**src/rtl/dmem_arbiter_if.sv**
```systemverilog
// Requester-side bus of the data memory arbiter: one request/response channel per port.
interface dmem_arbiter_if #(
  parameter int DataWidth = 32,
  parameter int Address   = 8
);
  logic                 req;
  logic                 we_re;
  logic [3:0]           mask;
  logic [Address-1:0]   addr;
  logic [DataWidth-1:0] wdata;
  logic                 gnt;
  logic                 rvalid;
  logic [DataWidth-1:0] rdata;
  logic                 rerr;

  modport master (
    output req, we_re, mask, addr, wdata,
    input  gnt, rvalid, rdata, rerr
  );

  modport slave (
    input  req, we_re, mask, addr, wdata,
    output gnt, rvalid, rdata, rerr
  );
endinterface

```
**src/rtl/dmem_arbiter.sv**
```systemverilog
// Round-robin arbiter/sequencer sharing a single-ported data memory between the
// LSU (port 0) and DMA/debug (port 1); one read outstanding at a time.
module dmem_arbiter #(
  parameter int DataWidth = 32,
  parameter int Address   = 8,
  parameter int TIMEOUT   = 15
) (
  input  logic                 clk,
  input  logic                 rst,
  dmem_arbiter_if.slave        io_req0,
  dmem_arbiter_if.slave        io_req1,
  output logic                 o_mem_request,
  output logic                 o_mem_we_re,
  output logic                 o_mem_load,
  output logic [3:0]           o_mem_mask,
  output logic [Address-1:0]   o_mem_address,
  output logic [DataWidth-1:0] o_mem_data_in,
  input  logic                 i_mem_valid,
  input  logic [DataWidth-1:0] i_mem_data_out,
  output logic                 o_busy
);

  // Counter holds 0..TIMEOUT-1; reaching the last value with no valid is the timeout.
  localparam int CntW = (TIMEOUT > 1) ? $clog2(TIMEOUT) : 1;
  localparam logic [CntW-1:0] CntLast = CntW'(TIMEOUT - 1);

  typedef enum logic {
    IDLE,
    RD_WAIT
  } state_t;

  state_t          r_state;
  logic            r_rr_ptr;
  logic            r_owner;
  logic [CntW-1:0] r_cnt;

  logic                 w_idle;
  logic                 w_wait;
  logic                 w_req0;
  logic                 w_req1;
  logic                 w_grant;
  logic                 w_win1;
  logic                 w_win_we;
  logic                 w_resp_ok;
  logic                 w_resp_to;
  logic                 w_resp;

  // NOTE: every signal gets a default at the top of always_comb so no path
  // leaves it unassigned; otherwise synthesis infers a latch.
  always_comb begin
    w_idle    = (r_state == IDLE) && !rst;
    w_wait    = (r_state == RD_WAIT) && !rst;
    w_req0    = w_idle && io_req0.req;
    w_req1    = w_idle && io_req1.req;
    w_grant   = w_req0 || w_req1;
    // Port 1 wins when alone, or when both ask and the pointer favours it.
    w_win1    = w_req1 && (!w_req0 || r_rr_ptr);
    w_win_we  = w_win1 ? io_req1.we_re : io_req0.we_re;
    w_resp_ok = w_wait && i_mem_valid;
    w_resp_to = w_wait && !i_mem_valid && (r_cnt == CntLast);
    w_resp    = w_resp_ok || w_resp_to;
  end

  // Memory pins are driven only while a grant is active, and are zero otherwise.
  always_comb begin
    o_mem_request = 1'b0;
    o_mem_we_re   = 1'b0;
    o_mem_load    = 1'b0;
    o_mem_mask    = 4'b0000;
    o_mem_address = '0;
    o_mem_data_in = '0;
    if (w_grant) begin
      o_mem_request = 1'b1;
      o_mem_we_re   = w_win_we;
      o_mem_load    = !w_win_we;
      if (w_win1) begin
        o_mem_mask    = io_req1.mask;
        o_mem_address = io_req1.addr;
        o_mem_data_in = io_req1.wdata;
      end else begin
        o_mem_mask    = io_req0.mask;
        o_mem_address = io_req0.addr;
        o_mem_data_in = io_req0.wdata;
      end
    end
  end

  assign io_req0.gnt    = w_grant && !w_win1;
  assign io_req1.gnt    = w_grant && w_win1;
  assign io_req0.rvalid = w_resp && !r_owner;
  assign io_req1.rvalid = w_resp && r_owner;
  assign io_req0.rerr   = w_resp_to && !r_owner;
  assign io_req1.rerr   = w_resp_to && r_owner;
  assign io_req0.rdata  = (w_resp_ok && !r_owner) ? i_mem_data_out : '0;
  assign io_req1.rdata  = (w_resp_ok && r_owner) ? i_mem_data_out : '0;
  assign o_busy         = w_wait;

  // NOTE: state registers use non-blocking assignments so every flop samples
  // pre-edge values regardless of statement order.
  always_ff @(posedge clk) begin
    if (rst) begin
      r_state  <= IDLE;
      r_rr_ptr <= 1'b0;
      r_owner  <= 1'b0;
      r_cnt    <= '0;
    end else if (r_state == IDLE) begin
      if (w_grant) begin
        r_rr_ptr <= !w_win1;
        if (!w_win_we) begin
          r_owner <= w_win1;
          r_cnt   <= '0;
          r_state <= RD_WAIT;
        end
      end
    end else begin
      if (w_resp) begin
        r_cnt   <= '0;
        r_state <= IDLE;
      end else begin
        r_cnt <= r_cnt + 1'b1;
      end
    end
  end

endmodule

```
**src/flat_wrapper.sv**
```systemverilog
// flat-port wrapper written by rule: the top's interface ports become plain ports
module dmem_arbiter_flat 
#(
  parameter int DataWidth = 32,
  parameter int Address   = 8,
  parameter int TIMEOUT   = 15
)
  (clk, rst, o_mem_request, o_mem_we_re, o_mem_load, o_mem_mask, o_mem_address, o_mem_data_in, i_mem_valid, i_mem_data_out, o_busy, io_req0_req, io_req0_we_re, io_req0_mask, io_req0_addr, io_req0_wdata, io_req0_gnt, io_req0_rvalid, io_req0_rdata, io_req0_rerr, io_req1_req, io_req1_we_re, io_req1_mask, io_req1_addr, io_req1_wdata, io_req1_gnt, io_req1_rvalid, io_req1_rdata, io_req1_rerr);
  dmem_arbiter_if #(.DataWidth(DataWidth), .Address(Address)) io_req0_i ();
  dmem_arbiter_if #(.DataWidth(DataWidth), .Address(Address)) io_req1_i ();
  input  logic clk;
  input  logic rst;
  output logic o_mem_request;
  output logic o_mem_we_re;
  output logic o_mem_load;
  output logic [3:0] o_mem_mask;
  output logic [Address-1:0] o_mem_address;
  output logic [DataWidth-1:0] o_mem_data_in;
  input  logic i_mem_valid;
  input  logic [DataWidth-1:0] i_mem_data_out;
  output logic o_busy;
  input wire logic [$bits(io_req0_i.req)-1:0] io_req0_req;
  input wire logic [$bits(io_req0_i.we_re)-1:0] io_req0_we_re;
  input wire logic [$bits(io_req0_i.mask)-1:0] io_req0_mask;
  input wire logic [$bits(io_req0_i.addr)-1:0] io_req0_addr;
  input wire logic [$bits(io_req0_i.wdata)-1:0] io_req0_wdata;
  output wire logic [$bits(io_req0_i.gnt)-1:0] io_req0_gnt;
  output wire logic [$bits(io_req0_i.rvalid)-1:0] io_req0_rvalid;
  output wire logic [$bits(io_req0_i.rdata)-1:0] io_req0_rdata;
  output wire logic [$bits(io_req0_i.rerr)-1:0] io_req0_rerr;
  input wire logic [$bits(io_req1_i.req)-1:0] io_req1_req;
  input wire logic [$bits(io_req1_i.we_re)-1:0] io_req1_we_re;
  input wire logic [$bits(io_req1_i.mask)-1:0] io_req1_mask;
  input wire logic [$bits(io_req1_i.addr)-1:0] io_req1_addr;
  input wire logic [$bits(io_req1_i.wdata)-1:0] io_req1_wdata;
  output wire logic [$bits(io_req1_i.gnt)-1:0] io_req1_gnt;
  output wire logic [$bits(io_req1_i.rvalid)-1:0] io_req1_rvalid;
  output wire logic [$bits(io_req1_i.rdata)-1:0] io_req1_rdata;
  output wire logic [$bits(io_req1_i.rerr)-1:0] io_req1_rerr;
  assign io_req0_i.req = io_req0_req;
  assign io_req0_i.we_re = io_req0_we_re;
  assign io_req0_i.mask = io_req0_mask;
  assign io_req0_i.addr = io_req0_addr;
  assign io_req0_i.wdata = io_req0_wdata;
  assign io_req0_gnt = io_req0_i.gnt;
  assign io_req0_rvalid = io_req0_i.rvalid;
  assign io_req0_rdata = io_req0_i.rdata;
  assign io_req0_rerr = io_req0_i.rerr;
  assign io_req1_i.req = io_req1_req;
  assign io_req1_i.we_re = io_req1_we_re;
  assign io_req1_i.mask = io_req1_mask;
  assign io_req1_i.addr = io_req1_addr;
  assign io_req1_i.wdata = io_req1_wdata;
  assign io_req1_gnt = io_req1_i.gnt;
  assign io_req1_rvalid = io_req1_i.rvalid;
  assign io_req1_rdata = io_req1_i.rdata;
  assign io_req1_rerr = io_req1_i.rerr;
  dmem_arbiter #(.DataWidth(DataWidth), .Address(Address), .TIMEOUT(TIMEOUT)) u_core (.clk(clk), .rst(rst), .io_req0(io_req0_i), .io_req1(io_req1_i), .o_mem_request(o_mem_request), .o_mem_we_re(o_mem_we_re), .o_mem_load(o_mem_load), .o_mem_mask(o_mem_mask), .o_mem_address(o_mem_address), .o_mem_data_in(o_mem_data_in), .i_mem_valid(i_mem_valid), .i_mem_data_out(i_mem_data_out), .o_busy(o_busy));
endmodule
```
**config.mk**
```make
export PLATFORM = asap7
export DESIGN_NAME = dmem_arbiter_flat
export DESIGN_NICKNAME = d
export VERILOG_FILES = /design/src/rtl/dmem_arbiter_if.sv /design/src/rtl/dmem_arbiter.sv /design/src/flat_wrapper.sv
export SDC_FILE = /design/constraint.sdc
export NUM_CORES = 1
export LEC_CHECK = 0
export BUFFER_PORTS_ARGS = -buffer_cell BUFx2_ASAP7_75t_R
export CAP_MARGIN = 40
export CORE_MARGIN = 1.5
export CORE_UTILIZATION = 34
export CORNER = BC
export CTS_CLUSTER_DIAMETER = 15
export CTS_CLUSTER_SIZE = 28
export DETAILED_ROUTE_END_ITERATION = 12
export PLACE_DENSITY = 0.84
export SYNTH_ARGS = -nofsm -noshare
export SYNTH_HDL_FRONTEND = slang
export SYNTH_SLANG_ARGS = --single-unit
```
**constraint.sdc**
```tcl
# times in ps, capacitances in fF
create_clock -name clk -period 150 [get_ports clk]
set_input_delay 7.5 -clock clk [delete_from_list [all_inputs] [get_ports clk]]
set_output_delay 7.5 -clock clk [all_outputs]
set_load 5 [all_outputs]
```
**asap7_excerpts/config.mk**
```make
# Excerpt of asap7/config.mk
# A value set with ?= is a default, which the design's own settings replace.
export DONT_USE_CELLS          = *x1p*_ASAP7* *xp*_ASAP7*
export DONT_USE_CELLS          += SDF* ICG*
export IO_PLACER_H             ?= M4
export IO_PLACER_V             ?= M5
export MIN_ROUTING_LAYER       ?= M2
export MIN_CLK_ROUTING_LAYER   ?= M4
export MAX_ROUTING_LAYER       ?= M7
```
**asap7_excerpts/tech.lef**
```lef
# Excerpt of asap7/lef/asap7_tech_1x_201209.lef
LAYER M1
  TYPE ROUTING ;
  DIRECTION VERTICAL ;
  PITCH 0.036 ;
  WIDTH 0.018 ;
END M1
LAYER M2
  TYPE ROUTING ;
  DIRECTION HORIZONTAL ;
  WIDTH 0.018 ;
  PITCH 0.045 0.036 ;
END M2
LAYER M3
  TYPE ROUTING ;
  DIRECTION VERTICAL ;
  PITCH 0.036 ;
  WIDTH 0.018 ;
END M3
LAYER M4
  TYPE ROUTING ;
  DIRECTION HORIZONTAL ;
  PITCH 0.048 ;
  WIDTH 0.024 ;
END M4
LAYER M5
  TYPE ROUTING ;
  DIRECTION VERTICAL ;
  PITCH 0.048 ;
  WIDTH 0.024 ;
END M5
LAYER M6
  TYPE ROUTING ;
  DIRECTION HORIZONTAL ;
  PITCH 0.064 ;
  WIDTH 0.032 ;
END M6
LAYER M7
  TYPE ROUTING ;
  DIRECTION VERTICAL ;
  PITCH 0.064 ;
  WIDTH 0.032 ;
  TYPE ROUTING ;
  DIRECTION VERTICAL ;
END M7
# Excerpt of asap7/lef/asap7sc7p5t_28_R_1x_220121a.lef
SITE asap7sc7p5t
  CLASS CORE ;
  SIZE 0.054 BY 0.270 ;
END asap7sc7p5t
```
**asap7_excerpts/setRC.tcl**
```tcl
# Excerpt of asap7/setRC.tcl
# Resistance in kohm and capacitance in fF, per um of wire. Final timing uses extracted values instead.
set_layer_rc -layer M2 -resistance 4.62311E-02 -capacitance 1.84542E-01
set_layer_rc -layer M3 -resistance 3.63251E-02 -capacitance 1.53955E-01
set_layer_rc -layer M4 -resistance 2.03083E-02 -capacitance 1.89434E-01
set_layer_rc -layer M5 -resistance 1.93005E-02 -capacitance 1.71593E-01
set_layer_rc -layer M6 -resistance 1.18619E-02 -capacitance 1.76146E-01
set_layer_rc -layer M7 -resistance 1.25311E-02 -capacitance 1.47030E-01
set_wire_rc -signal -resistance 3.23151E-02 -capacitance 1.73323E-01
set_wire_rc -clock -resistance 5.13971E-02 -capacitance 1.44549E-01
```
**asap7_excerpts/cells.lib**
```liberty
/* An excerpt, not the whole library; the values are those that the flow read. Cells: for some kinds
   of gate, the type with the most total area after synthesis of the first run. It also covers part
   of the worst setup path after layout of the first run. Some of that path's arcs have their delay
   table, in full. Units and nominal conditions, the same in each file, are given once. Other cells,
   attributes and tables are omitted. */
/* asap7/lib/NLDM/asap7sc7p5t_OA_RVT_FF_nldm_211120.lib.gz */
library (asap7sc7p5t_OA_RVT_FF_nldm_211120) {
  delay_model : table_lookup;
  capacitive_load_unit (1,ff);
  leakage_power_unit : "1pW";
  time_unit : "1ps";
  voltage_unit : "1V";
  nom_temperature : 0;
  nom_voltage : 0.77;
  operating_conditions (PVT_0P77V_0C) {
    process : 1;
    temperature : 0;
    voltage : 0.77;
  }
  lu_table_template (delay_template_7x7_x1) {
    variable_1 : input_net_transition;
    variable_2 : total_output_net_capacitance;
  }
  cell (OA21x2_ASAP7_75t_R) {
    area : 0.10206;
    leakage_power () {
      value : 118.393;
    }
    pin (Y) {
      direction : output;
      function : "(A1 * B) + (A2 * B)";
      timing () {
        related_pin : "A1";
        timing_sense : positive_unate;
        timing_type : combinational;
        cell_fall (delay_template_7x7_x1) {
          index_1 ("5, 10, 20, 40, 80, 160, 320");
          index_2 ("1.44, 2.88, 5.76, 11.52, 23.04, 46.08, 92.16");
          values ( \
            "16.9888, 19.4744, 23.5925, 30.8285, 44.4644, 71.2803, 124.764", \
            "18.0556, 20.5361, 24.6566, 31.9028, 45.534, 72.3642, 125.871", \
            "20.2547, 22.7275, 26.8179, 34.0033, 47.6281, 74.5127, 127.923", \
            "23.7309, 26.284, 30.5035, 37.8566, 51.5199, 78.3427, 131.831", \
            "29.0106, 31.7012, 36.047, 43.5237, 57.2979, 84.1206, 137.581", \
            "36.7434, 39.6477, 44.2654, 51.9074, 65.7758, 92.7177, 146.326", \
            "48.0763, 51.3305, 56.2412, 64.256, 78.4745, 105.434, 158.912" \
          );
        }
      }
    }
    pin (A1) {
      direction : input;
      capacitance : 0.618357;
      rise_capacitance : 0.61012;
      fall_capacitance : 0.618357;
    }
    pin (A2) {
      direction : input;
      capacitance : 0.64849;
      rise_capacitance : 0.64849;
      fall_capacitance : 0.648421;
    }
    pin (B) {
      direction : input;
      capacitance : 0.636321;
      rise_capacitance : 0.636321;
      fall_capacitance : 0.629252;
    }
  }
}
/* asap7/lib/NLDM/asap7sc7p5t_SIMPLE_RVT_FF_nldm_211120.lib.gz */
library (asap7sc7p5t_SIMPLE_RVT_FF_nldm_250407) {
  cell (AND2x2_ASAP7_75t_R) {
    area : 0.08748;
    cell_leakage_power : 91.3895;
    leakage_power () {
      value : 91.3895;
    }
    pin (Y) {
      direction : output;
      function : "(A * B)";
    }
    pin (A) {
      direction : input;
      capacitance : 0.565527;
      rise_capacitance : 0.565527;
      fall_capacitance : 0.554236;
    }
    pin (B) {
      direction : input;
      capacitance : 0.577011;
      rise_capacitance : 0.576139;
      fall_capacitance : 0.577011;
    }
  }
}
/* asap7/lib/NLDM/asap7sc7p5t_SEQ_RVT_FF_nldm_220123.lib */
library (asap7sc7p5t_SEQ_RVT_FF_nldm_220123) {
  lu_table_template (delay_template_7x7) {
    variable_1 : input_net_transition;
    variable_2 : total_output_net_capacitance;
  }
  cell (DFFHQNx1_ASAP7_75t_R) {
    area : 0.2916;
    leakage_power () {
      value : 150.698;
    }
    pin (QN) {
      direction : output;
      function : "IQN";
      timing () {
        related_pin : "CLK";
        timing_sense : non_unate;
        timing_type : rising_edge;
        cell_fall (delay_template_7x7) {
          index_1 ("5, 10, 20, 40, 80, 160, 320");
          index_2 ("0.72, 1.44, 2.88, 5.76, 11.52, 23.04, 46.08");
          values ( \
            "32.221, 35.789, 41.5655, 50.4255, 65.2031, 92.4605, 145.878", \
            "33.746, 37.3171, 43.095, 51.954, 66.7169, 93.9906, 147.409", \
            "36.461, 40.0331, 45.8049, 54.6668, 69.46, 96.7046, 150.123", \
            "40.3932, 43.9543, 49.7248, 58.5865, 73.3693, 100.627, 154.045", \
            "45.564, 49.1282, 54.8955, 63.7651, 78.5317, 105.809, 159.231", \
            "52.3004, 55.8437, 61.6145, 70.4879, 85.2735, 112.537, 165.966", \
            "60.604, 64.1543, 69.9242, 78.7897, 93.5819, 120.861, 174.31" \
          );
        }
      }
    }
    pin (CLK) {
      direction : input;
      capacitance : 0.52201;
      rise_capacitance : 0.517449;
      fall_capacitance : 0.52201;
    }
    pin (D) {
      direction : input;
      capacitance : 0.62135;
      rise_capacitance : 0.62135;
      fall_capacitance : 0.619256;
    }
    ff (IQN,IQNN) {
      clocked_on : "CLK";
      next_state : "!D";
    }
  }
}
```
# == Use of the excerpt's cells after synthesis of the first run ==
# synth_cells_by_type
cell,n,area_um2
AND2x2,156,13.647
OA21x2,49,5.001
DFFHQNx1,7,2.041
types not in the excerpt (23),68,7.086
all cells,280,27.775

# == Worst setup path after layout of the first run, arc by arc ==
# Extracted parasitics: loads include the wires, and delays are computed at the effective capacitance, not at the whole load.
# layout_launch
path_type,register to output
launch_clk_at_ps,28.7
# layout_arcs
cell,pins,edges,wire_delay_in_ps,in_slew_ps,load_fF,arc_delay_ps,t_out_ps
DFFHQNx1,CLK -> QN,rise -> fall,0.0,13.9,1.51,38.6,67.3
AND2x2,A -> Y,fall -> fall,0.1,17.8,1.96,19.8,87.2
OR3x2,B -> Y,fall -> fall,0.3,8.9,4.42,30.0,117.5
BUFx6f,A -> Y,fall -> fall,0.3,18.6,9.67,18.9,136.6
BUFx6f,A -> Y,fall -> fall,1.1,13.4,7.70,16.7,154.4
AND2x2,B -> Y,fall -> fall,0.9,10.8,1.46,15.8,171.1
OA21x2,A1 -> Y,fall -> fall,0.3,7.4,0.94,16.6,188.0
BUFx3,A -> Y,fall -> fall,0.1,6.8,5.70,16.4,204.5
# layout_capture
t_arrival_ps,205.6
required_ps,142.5
path_slack_ps,-63.1

==> flow_metrics.py, run 1 <==
metrics = {
    "run_status": {
        "outcome": "finished with violations",
        "violations": "setup timing",
    },
    "final_layout": {
        "fillers": 299,
        "n_antenna_cell": 0,
        "utilization": 0.857,
        "fin_cells": 628,
        "final_area_um2": 68.9,
        "post_route_cells_drive_above_1_share": 0.941,
        "synthToLayoutAreaGrowth_pct": 148,
        "fin_nets": 690,
    },
    "cts": {
        "cts_tree": "built",
        "cts_root_buffer": "BUFx2",
        "cts.path.max_buffers": 2,
        "cts_sinks": 7,
        "clkTransAtPathRegs_ps": 14,
        "cts-htree-levels": 1,
        "cts_buffers": 3,
        "clkLatencyLatePin_ps": 29,
    },
    "power_and_ir_drop": {
        "power_density_nw_per_um2": 10900,
        "power_w": 0.000752,
        "ir_worst_vdd_mv": 3.87,
        "seq_power_share": 0.104,
        "pwr-share-clk": 0.136,
        "p_sw_frac": 0.371,
        "leakagePower_nw": 69.5,
        "netSwitchingPower_w": 0.000279,
        "p_int_w": 0.000473,
        "combinationalPowerShare": 0.759,
    },
    "logic_synthesis": {
        "yosys_warnings": 1,
        "synth_top_cells_by_area": "AND2x2 (49%), OA21x2 (18%), DFFHQNx1 (7.3%), BUFx6f (3.1%), AND2x4 (2.6%)",
        "synth_top_area_share": 0.491,
        "syn_inst": 280,
        "synth_area_um2": 27.8,
        "postSynthAreaPerCell_um2": 0.0992,
        "syn_nets": 407,
        "netlist-cell-type-count": 26,
        "ys_seq_area_frac": 0.0735,
        "synth-seq-cells": 7,
        "yosys.area.top_type": "AND2x2",
    },
    "worst_setup_path": {
        "critPathBufInv": 3,
        "cp_top_family": "simple AND/OR/NAND/NOR gates",
        "arrival_ps": 206,
        "critPathLaunchType": "flop",
        "endpoint_kind": "primary output",
        "cp_slowest_stage_delay_ps": 39,
        "worstPathRequired_ps": 143,
        "crit_type": "flop to primary output",
        "slowest_stage": "DFFHQNx1",
        "critical_path_peak_fanout": 6,
        "path_cells": "AND2x2 > OR3x2 > BUFx6f > BUFx6f > AND2x2 > OA21x2 > BUFx3",
    },
    "timing": {
        "fmax_mhz": 4690,
        "hold_viol_final": 0,
        "finalCriticalPeriod_ps": 213,
        "slew-limit-headroom": 0.870,
        "post-route-period-util": 1.42,
        "rsz0062_at_grt": "yes",
        "setup_slack_ps": -63.1,
        "clock_skew_ps": 2.32,
        "tightest_slew_ps": 41.7,
        "final-max-slew-violation-count": 0,
        "finalSetupViolCount": 124,
    },
    "floorplanning": {
        "num_rows": 33,
        "pin_count": 245,
        "initial_core_util": 0.346,
        "fp.dieH_um": 12.0,
        "core_area_um2": 80.4,
        "dieWidth_um": 12.0,
        "dieArea_um2": 145,
    },
    "grt": {
        "grt_max_degree": 47,
        "m3_usage": 0.216,
        "grtUsagem2": 0.180,
        "grtUsagem4": 0.0589,
        "track_usage": 0.107,
        "grt_pass1_vias": 3819,
        "grt_remaining_overflow": 0,
        "grt-busiest-layer": "M3",
        "grt_pass1_wl_um": 2010,
    },
    "place": {
        "port_buffers": 244,
        "place_ws_ps": -29.3,
        "dp_cells": 597,
        "dp_hpwl_um": 1040,
        "place_area_um2": 48.5,
        "gp_congestion": 0.572,
    },
    "drt": {
        "ant_nets": 0,
        "drc": 0,
        "drt_iter0_drc": 34,
        "wl_per_cell_um": 2.86,
        "drtPass1Iterations": 2,
        "via_per_inst": 6.54,
        "finalWirelength_um": 1790,
        "via_count": 4106,
    },
    "worst_hold_path": {
        "hold_path_class": "primary input to flop",
    },
    "flow_run": {
        "drv_cap": 0,
    },
}
## flip-flops by register name, summed over array words and instances, names as in the netlist
signal / flops
u_core.r_owner: 1
u_core.r_rr_ptr: 1
u_core.r_state: 1
u_core.r_cnt: 4
## layer usage
layer | wire length (µm) | vias to the layer above
M6 | 0 | 0
M1 | - | 1453
M4 | 213 | 176
M2 | 500 | 2056
M3 | 877 | 421
M7 | 0 | -
M5 | 201 | 0
## power groups by stage
stage,clock (W),sequential (W),combinational [W]
after global placement,0,0.0000800,0.000394
final,0.000102,0.0000784,0.000571
after floorplan,0,0.0000801,0.000246
after detailed placement,0,0.0000801,0.000397
after CTS,0.000102,0.0000783,0.000458
after global routing,0.000106,0.0000785,0.000584
## final cells by class
cell class	instances	area, µm²	area share
Clock buffer	4	0.452	0.00656
Inverter	11	0.685	0.00995
Multi-Input combinational cell	241	30.0	0.436
Timing Repair inverter	3	0.379	0.00550
Tap cell	66	1.92	0.0279
Sequential cell	7	2.04	0.0296
Timing Repair Buffer	296	33.4	0.485
## layout by cell type, fill, tap and decap left out, drive strengths merged
master / Yosys / final
NOR2: 5 / 5
XNOR2: 1 / 1
AO221: 1 / 1
DFFHQN: 7 / 7
NAND2: 2 / 2
OA21: 49 / 49
BUF: 21 / 300
AOI21: 2 / 2
NOR3: 1 / 1
OR2: 1 / 1
OR3: 5 / 5
AO21: 2 / 2
AO32: 2 / 2
INV: 11 / 14
OA31: 3 / 3
AND4: 1 / 1
AND5: 1 / 1
AND3: 4 / 4
AND2: 161 / 161
## tightest hold or removal path, cell delays in order
cell and delay, ps:
BUFx2 14, BUFx6f 15, AOI21x1 6
## Yosys cell counts
cell,count
NAND2x1,1
BUFx12f,1
OA31x2,3
DFFHQNx1,7
AND4x1,1
AND3x1,4
INVx2,1
AOI21x1,2
XNOR2x2,1
BUFx6f,6
INVx1,9
AO32x1,2
NOR3x1,1
OA21x2,49
NAND2x2,1
AND5x1,1
AND2x2,156
AO221x1,1
BUFx3,5
AND2x4,5
BUFx2,9
INVx8,1
OR3x1,5
OR2x2,1
AO21x1,2
NOR2x1,5
## final timing paths
path | startpoint | to | slack, ps | depth (start not counted)
setup reg to reg | u_core.r_state | u_core.r_cnt[2] | -45 | 7
hold / removal | rst | u_core.r_state | 3 | 3
hold reg to reg | u_core.r_cnt[1] | u_core.r_cnt[1] | 52 | 2
setup / recovery | u_core.r_rr_ptr | o_mem_data_in[9] | -63 | 7
## per-stage QoR
| step | setup TNS, ps | hold WS [ps] |
|---|---|---|
| 3_3_place_gp | -2764 | 27.2 |
| 2_1_floorplan | -739 | 13.2 |
| 6_report | -6762 | 2.77 |
| 4_1_cts | -6012 | 3.26 |
| 3_5_place_dp | -2959 | 26.9 |
| 5_1_grt | -7233 | 3.02 |
## timing repair
| item | CTS | global route |
|---|---|---|
| cloned | 8 | 10 |
| endpoints found under the setup margin | 124 | 124 |
| hold buffers | 1 | 0 |
| hold endpoints to repair | 1 | 0 |
| gates resized for setup | 255 | 278 |
| pin swaps | 6 | 35 |
| setup buffers | 7 | 2 |
## kinds of logic (layout without fill, tap and decap cells)
group	Yosys count	count (layout)	share of synthesized area
simple gates	181	181	0.587
compound gates	59	59	0.232
buf+inv	32	314	0.102
flops	7	7	0.0735
xor+xnor	1	1	0.00577
No activity file was read; power rests on OpenSTA's default activity.
==> run 2: changes to the inputs <==
--- a/config.mk
+++ b/config.mk
@@ -7,13 +7,15 @@
 export LEC_CHECK = 0
 export BUFFER_PORTS_ARGS = -buffer_cell BUFx2_ASAP7_75t_R
 export CAP_MARGIN = 40
+export CELL_PAD_IN_SITES_DETAIL_PLACEMENT = 1
+export CELL_PAD_IN_SITES_GLOBAL_PLACEMENT = 2
 export CORE_MARGIN = 1.5
-export CORE_UTILIZATION = 34
+export CORE_UTILIZATION = 15
 export CORNER = BC
 export CTS_CLUSTER_DIAMETER = 15
 export CTS_CLUSTER_SIZE = 28
 export DETAILED_ROUTE_END_ITERATION = 12
-export PLACE_DENSITY = 0.84
+export PLACE_DENSITY = 0.8
 export SYNTH_ARGS = -nofsm -noshare
 export SYNTH_HDL_FRONTEND = slang
 export SYNTH_SLANG_ARGS = --single-unit
==> run 2 against run 1 <==
Net effect: the run still ends with setup timing unresolved; clock power decreased by 19%; global-route usage decreased by 4.2 points; die area increased by 90%; clock-buffer cell count unchanged; final cell count increased by 3.8%; maximum frequency decreased by 1.9%; sequential share of layout area increased by 0.18 points; sequential power about the same; via count decreased by 12%; total power decreased by 11%; combinational power decreased by 11%; core utilization decreased by 49 points.
==> flow_metrics.py, run 2 (synthesized netlist as in run 1, its figures left out) <==
metrics = {
    "timing": {
        "fmax_mhz": 4600,
        "finalSetupViolCount": 124,
        "final-max-slew-violation-count": 0,
        "rsz0062_at_grt": "yes",
        "clock_skew_ps": 0.989,
        "hold_viol_final": 0,
        "finalCriticalPeriod_ps": 217,
        "post-route-period-util": 1.45,
        "setup_slack_ps": -67.2,
        "slew-limit-headroom": 0.874,
        "tightest_slew_ps": 40.2,
    },
    "power_and_ir_drop": {
        "ir_worst_vdd_mv": 3.67,
        "seq_power_share": 0.118,
        "p_int_w": 0.000420,
        "leakagePower_nw": 62.1,
        "combinationalPowerShare": 0.758,
        "netSwitchingPower_w": 0.000247,
        "power_density_nw_per_um2": 10300,
        "p_sw_frac": 0.370,
        "pwr-share-clk": 0.124,
        "power_w": 0.000667,
    },
    "grt": {
        "track_usage": 0.0653,
        "grt_max_degree": 24,
        "grt_pass1_wl_um": 2280,
        "grt_remaining_overflow": 0,
        "grt_pass1_vias": 3921,
    },
    "final_layout": {
        "synthToLayoutAreaGrowth_pct": 134,
        "final_area_um2": 65.0,
        "n_antenna_cell": 0,
        "fillers": 1086,
        "layout_commonest_cell": "BUFx2",
        "max_flop_register": "u_core.r_cnt",
        "post_route_cells_drive_above_1_share": 0.940,
        "layout_common_cells": "BUFx2 (135), BUFx6f (114), AND2x2 (94)",
        "fin_cells": 652,
        "largest_register_ffs": 4,
        "fin_nets": 682,
    },
    "place": {
        "dp_hpwl_um": 1210,
        "port_buffers": 244,
        "gp_congestion": 0.542,
        "dp_cells": 623,
        "place_area_um2": 48.8,
    },
    "drt": {
        "ant_nets": 0,
        "wl_per_cell_um": 2.40,
        "drtPass1Iterations": 2,
        "drc": 0,
        "drt_iter0_drc": 19,
        "via_count": 3608,
        "finalWirelength_um": 1570,
        "via_per_inst": 5.53,
    },
    "cts": {
        "clkTransAtPathRegs_ps": 10,
        "cts_sinks": 7,
        "clkLatencyLatePin_ps": 34,
        "cts.path.max_buffers": 2,
        "cts_buffers": 3,
        "cts-htree-levels": 1,
        "cts_tree": "built",
        "cts_root_buffer": "BUFx4",
    },
    "floorplanning": {
        "core_area_um2": 179,
        "num_rows": 49,
        "dieWidth_um": 16.6,
        "initial_core_util": 0.155,
        "fp.dieH_um": 16.6,
        "pin_count": 245,
        "dieArea_um2": 276,
    },
    "worst_setup_path": {
        "cp-startpoint": "u_core.r_state",
        "critical_path_peak_fanout": 23,
        "r2r_slack_ps": -38,
        "critPathLaunchType": "flop",
        "endpoint_kind": "primary output",
        "arrival_ps": 210,
        "reg2reg_from": "u_core.r_state",
        "crit_type": "flop to primary output",
        "worstPathRequired_ps": 143,
    },
    "worst_hold_path": {
        "hold_path_class": "primary input to flop",
        "worstHoldStart": "io_req1_we_re",
    },
    "flow_run": {
        "drv_cap": 0,
    },
    "run_status": {
        "violations": "setup timing",
        "outcome": "finished with violations",
    },
}
[run 2: routing by layer]
layer	vias to the layer above	part of all wire	global-route usage	wire (µm)
M1	1437	-	-	-
M2	1718	0.32	0.114	505
M3	286	0.43	0.122	673
M4	167	0.10	0.0326	164
M5	0	0.14	0.0536	222
M6	0	0	0	0
M7	-	0	0	0
[run 2: power groups by stage]
stage          Combinational, W  Sequential [W]   Clock, W
2_1_floorplan          0.000246       0.0000801          0
3_3_place_gp           0.000389       0.0000809          0
3_5_place_dp           0.000392       0.0000811          0
4_1_cts                0.000492       0.0000787  0.0000836
5_1_grt                0.000525       0.0000788  0.0000878
6_report               0.000506       0.0000786  0.0000826
[run 2: through the flow]
stage | setup TNS, ps | setup slack (ps) | util | hold WS, ps
finish | -7430 | -67.2 | 0.362 | 3.56
global route | -8242 | -74.7 | 0.362 | 4.27
CTS | -7368 | -66.4 | 0.347 | 3.82
detailed placement | -3693 | -48.0 | 0.272 | 29.6
global placement | -3463 | -46.9 | 0.272 | 29.0
floorplan | -739 | -18.1 | - | 13.2
[run 2: layout make-up]
type,count,area (µm²),area share
Clock buffer,4,0.379,0.00583
Inverter,11,0.685,0.0105
Multi-Input combinational cell,241,27.1,0.418
Sequential cell,7,2.04,0.0314
Tap cell,98,2.86,0.0440
Timing Repair Buffer,289,31.6,0.487
Timing Repair inverter,2,0.248,0.00381
[run 2: repair_timing]
item	CTS	global route
setup endpoints to repair	124	124
pin swaps	18	16
endpoints found under the hold margin	2	0
cloned	10	3
resized for setup	378	63
hold buffers	2	0
setup buffers	8	4
[run 2: final timing paths]
check | end | cells after the start
worst max-delay path | o_mem_mask[3] | 7
worst max register to register | u_core.r_cnt[2] | 7
worst min-delay path | u_core.r_owner | 4
worst min register to register | u_core.r_cnt[1] | 2
[run 2: critical path, stage by stage, from the launching register on]
cell,delay [ps]
DFFHQNx1,47
NAND2x2,8
OR3x1,23
BUFx10,22
INVx8,15
AND2x2,18
OA21x2,15
BUFx2,19
